--- src/rtl/raisin64_ifetch_queue.sv ---
// Sequential instruction fetch feeding a DEPTH-entry {pc, instr} queue, with jump redirect/flush.
// Optional feature macro IFQ_STATS_EN adds saturating stall and flush counters.
module raisin64_ifetch_queue #(
    parameter logic [63:0] RESET_PC = 64'h0,
    parameter int          IMEM_AW  = 16,
    parameter int          DEPTH    = 4
) (
    input  logic               clk,
    input  logic               rst_n,
    output logic               imem_en,
    output logic [IMEM_AW-1:0] imem_addr,
    input  logic [63:0]        imem_data,
    input  logic               jump_valid,
    input  logic [63:0]        jump_pc,
    output logic               out_valid,
    output logic [63:0]        out_instr,
    output logic [63:0]        out_pc,
    input  logic               out_ready
`ifdef IFQ_STATS_EN
    ,
    output logic [31:0]        stat_stall,
    output logic [15:0]        stat_flush
`endif
);
    localparam int PW = $clog2(DEPTH);
    localparam int CW = PW + 1;

    typedef enum logic {IDLE, RUN} state_e;

    state_e        state_q, state_d;
    logic          rel_q, rel_d;
    logic [63:0]   fetch_pc_q, fetch_pc_d;
    logic          inflight_q, inflight_d;
    logic [63:0]   inflight_pc_q, inflight_pc_d;
    logic [PW-1:0] head_q, head_d;
    logic [PW-1:0] tail_q, tail_d;
    logic [CW-1:0] count_q, count_d;

    logic [63:0]   q_pc    [DEPTH];
    logic [63:0]   q_instr [DEPTH];

    logic          q_nonempty;
    logic          pop;
    logic          deq;
    logic          wr_en;
    logic [CW:0]   need;
    logic [CW:0]   room;

    assign imem_addr = fetch_pc_q[IMEM_AW+2:3];

    always_comb begin
        // NOTE: every signal driven here gets a default first, so no path can infer a latch.
        q_nonempty = (count_q != '0);
        out_valid  = q_nonempty || inflight_q;
        out_pc     = '0;
        out_instr  = '0;
        if (q_nonempty) begin
            out_pc    = q_pc[head_q];
            out_instr = q_instr[head_q];
        end else if (inflight_q) begin
            // Empty queue: the returning read is presented directly, so a redirect reaches decode in two cycles.
            out_pc    = inflight_pc_q;
            out_instr = imem_data;
        end

        pop   = out_valid && out_ready;
        deq   = pop && q_nonempty;
        wr_en = inflight_q && !jump_valid && !(pop && !q_nonempty);

        // Reserve a slot for the new read: occupancy after this cycle plus one must fit.
        need    = (CW+1)'(count_q) + (CW+1)'(inflight_q) + (CW+1)'(1);
        room    = (CW+1)'(DEPTH) + (CW+1)'(pop);
        imem_en = (state_q == RUN) && !jump_valid && (need <= room);

        rel_d   = 1'b1;
        state_d = state_q;
        if (state_q == IDLE && rel_q) begin
            state_d = RUN;
        end

        fetch_pc_d    = imem_en ? fetch_pc_q + 64'd8 : fetch_pc_q;
        inflight_d    = imem_en;
        inflight_pc_d = imem_en ? fetch_pc_q : inflight_pc_q;
        head_d        = deq   ? head_q + 1'b1 : head_q;
        tail_d        = wr_en ? tail_q + 1'b1 : tail_q;
        count_d       = count_q + CW'(wr_en) - CW'(deq);

        if (jump_valid) begin
            fetch_pc_d = jump_pc & ~64'h7;
            head_d     = '0;
            tail_d     = '0;
            count_d    = '0;
        end
    end

    // NOTE: sequential state uses non-blocking assignments so every flop samples pre-edge values.
    always_ff @(posedge clk or negedge rst_n) begin
        if (!rst_n) begin
            state_q       <= IDLE;
            rel_q         <= 1'b0;
            fetch_pc_q    <= RESET_PC & ~64'h7;
            inflight_q    <= 1'b0;
            inflight_pc_q <= '0;
            head_q        <= '0;
            tail_q        <= '0;
            count_q       <= '0;
        end else begin
            state_q       <= state_d;
            rel_q         <= rel_d;
            fetch_pc_q    <= fetch_pc_d;
            inflight_q    <= inflight_d;
            inflight_pc_q <= inflight_pc_d;
            head_q        <= head_d;
            tail_q        <= tail_d;
            count_q       <= count_d;
        end
    end

    // NOTE: queue storage is not reset; count_q alone decides which entries are meaningful.
    always_ff @(posedge clk) begin
        if (wr_en) begin
            q_pc[tail_q]    <= inflight_pc_q;
            q_instr[tail_q] <= imem_data;
        end
    end

    ifq_no_overflow: assert property (@(posedge clk) disable iff (!rst_n)
        !(wr_en && !deq && count_q == CW'(DEPTH)));

`ifdef IFQ_STATS_EN
    logic [31:0] stall_q, stall_d;
    logic [15:0] flush_q, flush_d;

    always_comb begin
        stall_d = stall_q;
        flush_d = flush_q;
        if (out_valid && !out_ready && stall_q != '1) begin
            stall_d = stall_q + 32'd1;
        end
        if (jump_valid && flush_q != '1) begin
            flush_d = flush_q + 16'd1;
        end
    end

    always_ff @(posedge clk or negedge rst_n) begin
        if (!rst_n) begin
            stall_q <= '0;
            flush_q <= '0;
        end else begin
            stall_q <= stall_d;
            flush_q <= flush_d;
        end
    end

    assign stat_stall = stall_q;
    assign stat_flush = flush_q;
`endif
endmodule

--- config.mk ---
export PLATFORM = asap7
export DESIGN_NAME = raisin64_ifetch_queue
export DESIGN_NICKNAME = d
export VERILOG_FILES = /design/src/rtl/raisin64_ifetch_queue.sv
export SDC_FILE = /design/constraint.sdc
export NUM_CORES = 1
export LEC_CHECK = 0
export ABC_AREA = 1
export BUFFER_PORTS_ARGS = -buffer_cell BUFx2_ASAP7_75t_R
export CORE_MARGIN = 2.5
export CORE_UTILIZATION = 35
export CORNER = WC
export DETAILED_ROUTE_END_ITERATION = 7
export SKIP_CTS_REPAIR_TIMING = 1
export SLEW_MARGIN = 20
export SYNTH_ARGS = -nofsm -noshare
export SYNTH_HDL_FRONTEND = slang
export SYNTH_SLANG_ARGS = --single-unit
--- constraint.sdc ---
# times in ps, capacitances in fF
create_clock -name clk -period 500 [get_ports clk]
set_clock_uncertainty 5 [all_clocks]
set_input_delay 75 -clock clk [delete_from_list [all_inputs] [get_ports clk]]
set_output_delay 75 -clock clk [all_outputs]
set_load 2 [all_outputs]
# [Word level (Yosys, flattened, before mapping)]
# Memory sizes are Yosys's and may differ from the RTL's.
# Index checks and enable logic that the tools add are counted.
[classes] n_addsub=8 magnitude_cmp=1 mux=13 n_bitwise=1 n_reduce_logical=16
[op_table] operator="64-bit 2-to-1 mux" n=6
[op_table] operator="64-bit by 4-bit adder with 64-bit output (second input constant)" n=1
[op_table] operator="1-bit logical AND" n=8
[op_table] operator="2-bit 2-to-1 mux" n=4
[op_table] operator="2-bit nonzero test" n=3
[op_table] operator="2-bit by 1-bit adder with 2-bit output (second input constant)" n=2
[op_table] operator="3-bit by 1-bit adder with 4-bit output" n=1
[op_table] operator="3-bit by 1-bit adder with 4-bit output (first input constant)" n=1
[op_table] operator="4-bit by 1-bit adder with 4-bit output (second input constant)" n=1
[op_table] operator="4-bit <= comparator" n=1
[op_table] operator="3-bit by 1-bit adder with 3-bit output" n=1
[op_table] operator="1-bit zero test" n=3
[op_table] operator="3-bit 2-to-1 mux" n=1
[op_table] operator="3-bit nonzero test" n=1
[op_table] operator="3-bit by 1-bit subtractor with 3-bit output" n=1
[op_table] operator="1-bit 2-to-1 mux" n=2
[op_table] operator="1-bit logical OR" n=1
[op_table] operator="1-bit inverter" n=1
[word_totals] register_bits=138 ramBits=512 in_bits=132 output_inout_bits=146 elab_cells=49 mem_count=2
[memory_table] name="q_instr" depth=4 width=64 rd=1 rd_ports_with_merged_regs=0 wr=1 line_no="40" text="logic [63:0] q_instr [DEPTH];"
[memory_table] name="q_pc" depth=4 width=64 rd=1 rd_ports_with_merged_regs=0 wr=1 line_no="39" text="logic [63:0] q_pc [DEPTH];"

# [Longest topological paths before layout]
# Gate-level depths: netlist of run 1.
[depth] ltp_word=9 ltp_mapped=12 mapped_depth_nobuf=11

# [Worst setup path after synthesis of run 1]
# Ideal clock, no wire load.
[synth_timing] path_kind="reg-to-reg" startpoint="register count_q[2]" endpoint="register count_q[2]" setup_time_ps=35.6 arrival_time_ps=470.9 required_time_ps=459.4 path_slack_ps=-11.5 path_stages_with_launch=10 path_buffers=1 synth_period_minus_slack_ps=511.5 cell_sequence="DFFASRHQNx1 > AND3x2 > AO21x2 > NOR2x2 > XOR2x2 > OR2x2 > BUFx2 > FAx1 > OR3x1 > AND3x1"
[synth_between] elab_chain_cells=9 word_cells_on_any_way=11 classes_between="add/sub (2); mux (1); reduce/logical (8)"
[synth_rtl] element="start, declared" line_no="37" text="logic [CW-1:0] count_q, count_d;"
[synth_rtl] element="start signal, assigned" line_no="115" text="count_q <= count_d;"
[synth_rtl] element="3-bit nonzero test" line_no="53" text="q_nonempty = (count_q != '0);"
[synth_rtl] element="1-bit logical OR" line_no="54" text="out_valid = q_nonempty || inflight_q;"
[synth_rtl] element="1-bit logical AND" line_no="66" text="pop = out_valid && out_ready;"
[synth_rtl] element="1-bit logical AND" line_no="68" text="wr_en = inflight_q && !jump_valid && !(pop && !q_nonempty);"
[synth_rtl] element="1-bit zero test" line_no="68"
[synth_rtl] element="1-bit logical AND" line_no="68"
[synth_rtl] element="3-bit by 1-bit adder with 3-bit output" line_no="86" text="count_d = count_q + CW'(wr_en) - CW'(deq);"
[synth_rtl] element="3-bit by 1-bit subtractor with 3-bit output (*)" line_no="86"
[synth_rtl] element="3-bit 2-to-1 mux (*)" line_no="88" text="if (jump_valid) begin"
[synth_rtl] element="net count_d[2]" line_no="37"
# The timed path passes the listed nets; every way through them passes the cells marked *.
# A chain may end at the register's enable or synchronous reset.

# [Final worst setup path of run 1]
[layout_timing] startpoint="register head_q[0]" endpoint="output out_instr[47]"
[layout_between] elab_chain_cells=2
[layout_rtl] element="start, declared" line_no="35" text="logic [PW-1:0] head_q, head_d;"
[layout_rtl] element="start signal, assigned" line_no="104" text="head_q <= '0;"
[layout_rtl] element="start signal, assigned" line_no="113" text="head_q <= head_d;"
[layout_rtl] element="memory 4 x 64 bit"
[layout_rtl] element="64-bit 2-to-1 mux" line_no="57" text="if (q_nonempty) begin"
[layout_rtl] element="end, declared" line_no="16" text="output logic [63:0] out_instr,"
# Every way passes these cells.

==> results.cfg, run 1 <==
[outcome]
status = finished, violations left
violations = negative setup slack

[global_route]
track_usage_pct = 7.72
grt_pass1_wl_um = 16800
grt_max_degree = 86
grt_pass1_vias = 27586
grt-ovfl-total = 0

[critical_path]
cpLargestDelayFamily = buffers and inverters
rr_startpoint = count_q[2]
critPathKind = flop to output pin
startpoint = head_q[0]
cp-start-kind = flop
endpoint_kind = output pin
critPathMostFrequentCell = AO32x1
cp.depth = 7
crit_path_max_incr_delay_ps = 123
crit_required_ps = 420
worstRegToRegCells = 8
r2r_slack_ps = -7
worst-path-buf-inv = 4
slowest_stage = DFFASRHQNx1
crit_arrival_ps = 559
cp_max_fo = 38
path_cells = BUFx6f > BUFx12f > OR2x2 > AO32x1 > INVx1 > AO32x1 > BUFx2

[floorplanning]
die-width_um = 41.2
core_mm2 = 0.00130
dieArea_mm2 = 0.00170
num_rows = 133
start_util_pct = 35.3
die_h_um = 41.2
ios = 278

[worst_hold_path]
hold_path.class = input pin to flop
hp-start = jump_pc[62]
worstHoldPathCells = 5

[timing]
timing.fmax_ghz = 1.57
finalCritPeriodShare_pct = 128
drv_slew = 0
final.setup.worst_slack_ps = -139
setup_viol = 156
slew_headroom_pct = 34.8
fin_crit_ps = 639
worst_slew_pin_slew_ps = 209
rsz0062_at_grt = yes
final_hold_viol_count = 0

[synthesis]
netlist_area_um2 = 459
synth.area.top_cells = DFFHQNx1, NOR2x1, DFFASRHQNx1
synth_top_cells_by_count = NOR2x1, AO21x1, DFFHQNx1
yosysWarningCount = 1
yosys.area.top_type = DFFHQNx1
ys.flop_type = DFFHQNx1
yosysMostFrequentCell = NOR2x1
synthArstFlopShare_pct = 20.9
synth_top_area_share_pct = 31.8
ys_types = 36
ys_seq_area_share_pct = 42.6
synthCells = 3497
synth-seq-cells = 632
avgSynthCellArea_um2 = 0.131

[pwr]
swShare_pct = 36.2
irDropWorstVdd_mv = 4.29
pwr-share-seq_pct = 38.3
internal_power_mw = 4.10
leakage_nw = 6180
cellPowerDensity_mw_per_mm2 = 12200
p_clk_share_pct = 14.3
power.total_mw = 6.45
p_comb_share_pct = 47.3
p_sw_mw = 2.33

[clocking]
htree_levels = 2
cts_buffers = 40
cts_buffer_depth = 3
root_buffer = BUFx8
clock_latency_ps = 143
cts_tree = built
clk_pin_slew_ps = 23
cts_sinks = 632

[final_layout]
fin_nets = 4221
diodes = 0
multi_input_area_um2 = 224
nFillCells = 6253
drive_above_1_share_pct = 35.0
seq_area_um2 = 196
syn_to_final_growth_pct = 14.8

[routing]
drc = 0
dr.pass1.iters = 4
num_vias = 32839
ant_nets = 0
drt_iter0_markers = 642
wl_um = 11600
routedWlPerCell_um = 2.61
vias_per_cell = 7.38

[job]
max_cap_violations = 0

[placement]
post-dp-hpwl_um = 7840
io_buffers = 271
place.gp.congestion = 0.557
dp_slack_ps = -7.19
[cell type report]
| type | count | area share, % |
|---|---|---|
| repair buffers | 774 | 12.3 |
| well taps | 333 | 1.84 |
| tie cells | 136 | 1.13 |
| inverters | 211 | 1.79 |
| clock inverters | 15 | 0.495 |
| multi-input cells | 2293 | 42.6 |
| flip-flops and latches | 632 | 37.1 |
| clock buffers | 57 | 2.71 |
[power groups by stage]
stage | clock (mW) | sequential, mW | combinational [mW]
after detailed placement | 0 | 2.50 | 2.99
after global placement | 0 | 2.50 | 2.99
after CTS | 0.938 | 2.47 | 3.01
after global routing | 0.975 | 2.50 | 3.23
after floorplan | 0 | 2.47 | 2.42
final | 0.925 | 2.47 | 3.05
[final timing paths]
| path | endpoint |
|---|---|
| worst min-delay path | fetch_pc_q[62] |
| worst max-delay path | out_instr[47] |
| worst min register to register | state_q |
| worst max register to register | q_pc[2][9] |
| min in group asynchronous | fetch_pc_q[19] |
| max in group asynchronous | count_q[0] |
[kinds of logic after synthesis]
kind of cell    share of synthesized area [%]
compound gates                           27.0
flops                                    42.6
fa+ha+maj                              0.0445
other cells                            0.0191
buf+inv                                  8.46
simple gates                             20.6
xor+xnor                                 1.15
[worst register-to-register path, stage by stage, from the launching register on]
cell,delay [ps]
DFFASRHQNx1,111
AND3x2,50
AO21x2,49
NOR2x2,35
AND3x1,58
BUFx6f,48
BUFx6f,65
NOR2x1,42
AO21x1,35
[through the flow]
stage	utilization [%]	instances	hold WS (ps)	cell area (um^2)	setup TNS [ps]
5_1_grt	40.6	4451	2.00	527	-24753
4_1_cts	38.7	4150	-70.6	503	-19718
2_1_floorplan	-	3631	41.8	465	-9.02
3_5_place_dp	37.4	4078	68.9	486	-61.7
3_3_place_gp	37.4	4078	67.7	486	-58.9
6_report	40.6	4451	10.2	527	-16043
[layer usage]
layer	global-route usage, %	wire (um)	share of wire [%]
M4	2.49	1220	10
M6	0	0	0
M5	1.35	253	2.2
M7	0	0	0
M2	19.7	4990	43
M3	14.2	5150	44
[cells in the final DEF, fill, tap and decap left out, types with 16 or more instances in the layout]
| master | count |
|---|---|
| AO21x2 | 61 |
| AND2x2 | 37 |
| OAI21x1 | 110 |
| AOI22x1 | 40 |
| AO32x1 | 189 |
| OR2x2 | 252 |
| NAND3x1 | 16 |
| OA21x2 | 193 |
| NAND2x1 | 75 |
| DFFHQNx1 | 500 |
| INVx1 | 204 |
| TIEHIx1 | 133 |
| AO21x1 | 528 |
| NOR2x1 | 631 |
| DFFASRHQNx1 | 132 |
| BUFx3 | 68 |
| BUFx2 | 611 |
| OAI22x1 | 65 |
| BUFx16f | 36 |
| AND3x1 | 18 |
| BUFx6f | 70 |
| XOR2x2 | 30 |
| BUFx5 | 16 |
[flip-flops by register name, summed over array words and instances, names as in the netlist]
register and flops:
state_q 1, q_instr 256, count_q 3, tail_q 2, inflight_q 1, inflight_pc_q 61
head_q 2, q_pc 244, fetch_pc_q 61, rel_q 1
Power figures use the tool's default switching activity.
==> inputs of run 2 (changes only) <==
CAP_MARGIN = 10   (was unset)
CORE_UTILIZATION = 50   (was 35)
PLACE_DENSITY = 0.73   (was unset)
==> results.cfg, run 2 (synthesis gave the netlist of run 1 again) <==
[pwr]
pwr-share-seq_pct = 38.7
irDropWorstVdd_mv = 4.09
leakage_nw = 6210
cellPowerDensity_mw_per_mm2 = 12200
p_comb_share_pct = 46.7
swShare_pct = 35.5
internal_power_mw = 4.12
p_clk_share_pct = 14.6
p_sw_mw = 2.27

[clocking]
cts_buffer_depth = 3
htree_levels = 2
cts_buffers = 38
cts_tree = built
clock_latency_ps = 137
root_buffer = BUFx8
cts_sinks = 632
clk_pin_slew_ps = 23

[critical_path]
critPathKind = flop to output pin
endpoint_kind = output pin
crit_required_ps = 420
cp-start-kind = flop
crit_arrival_ps = 552
cp_max_fo = 29

[final_layout]
drive_above_1_share_pct = 34.5
layout.cells.most_common = NOR2x1
largest_reg_flops = 256
final_util_pct = 57.8
final_cells = 4364
nFillCells = 4540
syn_to_final_growth_pct = 14.0
final_cell_mix = NOR2x1, BUFx2, AO21x1
reg_top3 = q_instr x256, q_pc x244
seq_area_um2 = 196
diodes = 0
fin_nets = 4190
top_register = q_instr
multi_input_area_um2 = 225

[worst_hold_path]
hold_path.class = input pin to flop

[global_route]
grt-ovfl-total = 0
grt_max_degree = 91
grt_pass1_vias = 27612
track_usage_pct = 9.47
grt_pass1_wl_um = 15400

[routing]
drt_iter0_markers = 745
routedWlPerCell_um = 2.41
ant_nets = 0
dr.pass1.iters = 6
wl_um = 10500
vias_per_cell = 7.54
num_vias = 32883
drc = 0

[placement]
io_buffers = 271
place_inst = 4021
dp_slack_ps = -7.06
post-dp-hpwl_um = 7030
place.gp.congestion = 0.554

[floorplanning]
ios = 278
die-width_um = 35.3
dieArea_mm2 = 0.00125
die_h_um = 35.3
start_util_pct = 50.7
num_rows = 111
core_um2 = 906

[job]
max_cap_violations = 0

[timing]
worst_slew_pin_slew_ps = 210
setup_tns_ps = -14915
final.setup.worst_slack_ps = -132
fin_crit_ps = 632
timing.fmax_ghz = 1.58
final_hold_viol_count = 0
holdWs_ps = 7.18
slew_headroom_pct = 34.5
drv_slew = 0
finalCritPeriodShare_pct = 126
setup_viol = 198
rsz0062_at_grt = yes

[outcome]
violations = negative setup slack
status = finished, violations left
run 2: cell type report:
class                      instances  share of cell area, %
multi-input combinational       2293                   42.9
sequential                       632                   37.4
timing repair buffer             745                   12.1
clock buffer                      59                   2.95
inverter                         211                   1.80
tap                              278                   1.55
tie                              136                   1.14
clock inverter                    10                  0.170
run 2: metrics by stage:
step / total power, mW / instance area, um^2
global route: 6.63 / 524
global placement: 5.42 / 485
CTS: 6.36 / 501
finish: 6.40 / 524
floorplan: 4.89 / 465
detailed placement: 5.43 / 485
run 2: worst paths after layout:
check	cells past startpoint	slack [ps]	startpoint	endpoint
max in group asynchronous	4	397	rst_n	inflight_pc_q[3]
worst min register to register	1	69	rel_q	state_q
worst min-delay path	3	7	jump_valid	tail_q[0]
worst max-delay path	7	-132	head_q[0]	out_instr[63]
min in group asynchronous	4	13	rst_n	fetch_pc_q[54]
worst max register to register	8	-9	count_q[0]	q_instr[0][10]
run 2: power groups by stage:
| stage | Clock, mW | Combinational [mW] | Sequential [mW] |
|---|---|---|---|
| after CTS | 0.941 | 2.94 | 2.47 |
| after floorplan | 0 | 2.42 | 2.47 |
| after global routing | 0.975 | 3.15 | 2.51 |
| after global placement | 0 | 2.92 | 2.51 |
| after detailed placement | 0 | 2.93 | 2.51 |
| final | 0.933 | 2.99 | 2.48 |
run 2: routing by layer:
| layer | wire, um | track usage [%] | up-vias |
|---|---|---|---|
| M4 | 1270 | 2.89 | 195 |
| M5 | 240 | 1.48 | 2 |
| M7 | 0 | 0 | - |
| M6 | 4 | 0 | 0 |
| M1 | - | - | 12684 |
| M3 | 4900 | 18.3 | 2012 |
| M2 | 4130 | 23.5 | 17990 |
run 2: critical path: stages (launching register included):
cell         delay (ps)
DFFASRHQNx1         118
BUFx6f               54
BUFx5                61
OR2x2                46
AO32x1               48
INVx1                14
AO32x1               34
BUFx2                33
==> inputs of run 3 (changes only) <==
ABC_AREA = 0   (was 1)
==> results.cfg, run 3 <==
[outcome]
status = finished, violations left
violations = negative setup slack

[timing]
timing.fmax_ghz = 1.56
slew_headroom_pct = 18.9
drv_slew = 0
fin_crit_ps = 640
final_hold_viol_count = 0
final.setup.worst_slack_ps = -140
rsz0062_at_grt = yes
setup_tns_ps = -17272
worst_slew_pin_slew_ps = 259
finalCritPeriodShare_pct = 128
holdWs_ps = 7.56
setup_viol = 363

[global_route]
grt_pass1_vias = 28503
grt-ovfl-total = 0
track_usage_pct = 9.58
grt_max_degree = 78
grt_pass1_wl_um = 15600

[synthesis]
yosysMostFrequentCell = AO21x1
netlist_area_um2 = 455
ys_seq_area_share_pct = 43.1
synth_top_area_share_pct = 32.1
synth.area.top_cells = DFFHQNx1, DFFASRHQNx1, AO21x1
ys.flop_type = DFFHQNx1
synthArstFlopShare_pct = 20.9
yosys.area.top_type = DFFHQNx1
yosysWarningCount = 1
synth-seq-cells = 632
synthCells = 3595
ys_types = 37
avgSynthCellArea_um2 = 0.126
synth_top_cells_by_count = AO21x1, DFFHQNx1, NAND2x1

[critical_path]
rr_endpoint = fetch_pc_q[50]
endpoint_kind = output pin
crit_arrival_ps = 560
cp-start-kind = flop
cp_max_fo = 27
crit_required_ps = 420
r2r_slack_ps = -57
worstRegToRegCells = 7
path_cells = BUFx3 > BUFx16f > BUFx12f > NAND2x1 > OA211x2 > AO21x1 > AO21x1 > BUFx3
rr_startpoint = fetch_pc_q[34]
crit_path_max_incr_delay_ps = 93
critPathKind = flop to output pin
slowest_stage = DFFASRHQNx1

[final_layout]
fin_nets = 4369
syn_to_final_growth_pct = 17.9
final_cell_mix = BUFx2, AO21x1, DFFHQNx1
layout.cells.most_common = BUFx2
seq_area_um2 = 196
multi_input_area_um2 = 222
largest_reg_flops = 256
top_register = q_instr
reg_top3 = q_instr x256, q_pc x244
diodes = 0
drive_above_1_share_pct = 37.2
nFillCells = 4632

[floorplanning]
core_um2 = 893
die_h_um = 35.2
dieArea_mm2 = 0.00124
ios = 278
die-width_um = 35.2
num_rows = 110
start_util_pct = 50.9

[routing]
drc = 0
wl_um = 10900
num_vias = 33641
ant_nets = 0
dr.pass1.iters = 4
routedWlPerCell_um = 2.41
drt_iter0_markers = 791
vias_per_cell = 7.41

[pwr]
swShare_pct = 33.6
p_comb_share_pct = 46.0
internal_power_mw = 4.10
irDropWorstVdd_mv = 4.23
p_clk_share_pct = 15.4
leakage_nw = 6590
pwr-share-seq_pct = 38.6
cellPowerDensity_mw_per_mm2 = 11500
p_sw_mw = 2.08

[clocking]
cts_tree = built
cts_sinks = 632
clock_latency_ps = 137
htree_levels = 2
root_buffer = BUFx8
clk_pin_slew_ps = 23
cts_buffers = 38
cts_buffer_depth = 3

[placement]
dp_slack_ps = -49.7
post-dp-hpwl_um = 7190
io_buffers = 271
place.gp.congestion = 0.561

[worst_hold_path]
hp-start = imem_data[60]
min_to = q_instr[2][60]
hold_path.class = input pin to flop
worstHoldPathCells = 3

[job]
max_cap_violations = 0
==> run 3: cell types whose count changed after synthesis, moves of 168 or more <==
| cell | before | now |
|---|---|---|
| AND2x2 | 37 | 273 |
| AO32x1 | 189 | 21 |
| NAND2x1 | 75 | 363 |
| NOR2x1 | 632 | 276 |
| OA211x2 | 0 | 186 |
| OR2x2 | 252 | 15 |
==> run 3: area by class of cell <==
| cell class | count | area share [%] |
|---|---|---|
| clock inverters | 13 | 0.359 |
| flip-flops and latches | 632 | 36.5 |
| inverters | 334 | 2.75 |
| multi-input cells | 2315 | 41.3 |
| repair inverters | 1 | 0.0163 |
| well taps | 276 | 1.50 |
| repair buffers | 778 | 13.5 |
| clock buffers | 56 | 2.86 |
| tie cells | 136 | 1.11 |
==> run 3: per-stage QoR <==
stage               utilization, %  cell area [um^2]  power [mW]  instances
global placement              54.9               491        4.99       4210
finish                        60.0               536        6.19       4541
global route                  60.0               536        6.39       4541
floorplan                        -               461        4.39       3729
CTS                           56.8               508        5.94       4279
detailed placement            54.9               491        5.01       4210
==> run 3: logic make-up after synthesis <==
kind of cell / Yosys count / share of synthesized area (%)
other cells: 2 / 0.0192
buf+inv: 646 / 8.25
simple gates: 1161 / 22.7
xor+xnor: 10 / 0.353
fa+ha+maj: 1 / 0.0449
compound gates: 1143 / 25.6
flops: 632 / 43.1
==> run 3: power by group through the flow <==
stage,clock network (mW),registers (mW),logic [mW]
finish,0.950,2.39,2.84
global route,0.990,2.42,2.99
CTS,0.956,2.39,2.59
detailed placement,0,2.43,2.58
global placement,0,2.42,2.57
floorplan,0,2.38,2.01
==> run 3: worst max-delay path by stage <==
| stage | start | end | depth (start not counted) |
|---|---|---|---|
| after floorplan | fetch_pc_q[6] | fetch_pc_q[63] | 7 |
| after global placement | fetch_pc_q[40] | fetch_pc_q[48] | 7 |
| after detailed placement | fetch_pc_q[40] | fetch_pc_q[50] | 7 |
| after CTS | head_q[1] | out_instr[43] | 5 |
| after global routing | head_q[0] | out_instr[2] | 8 |
| final | head_q[0] | out_instr[2] | 8 |
==> run 3: layer usage <==
metal | global-route usage [%] | wire length (um) | up-vias
M1 | - | - | 13052
M5 | 1.32 | 224 | 0
M6 | 0 | 0 | 0
M7 | 0 | 0 | -
M2 | 23.2 | 4230 | 18423
M3 | 18.9 | 5160 | 1987
M4 | 3.22 | 1320 | 179
==> run 3: worst max-delay path: cells and delay by family (launching register included) <==
| family | cells | cell delay (ps) |
|---|---|---|
| buf+inv | 4 | 160 |
| compound gates | 3 | 123 |
| flops | 1 | 93 |
| simple gates | 1 | 18 |
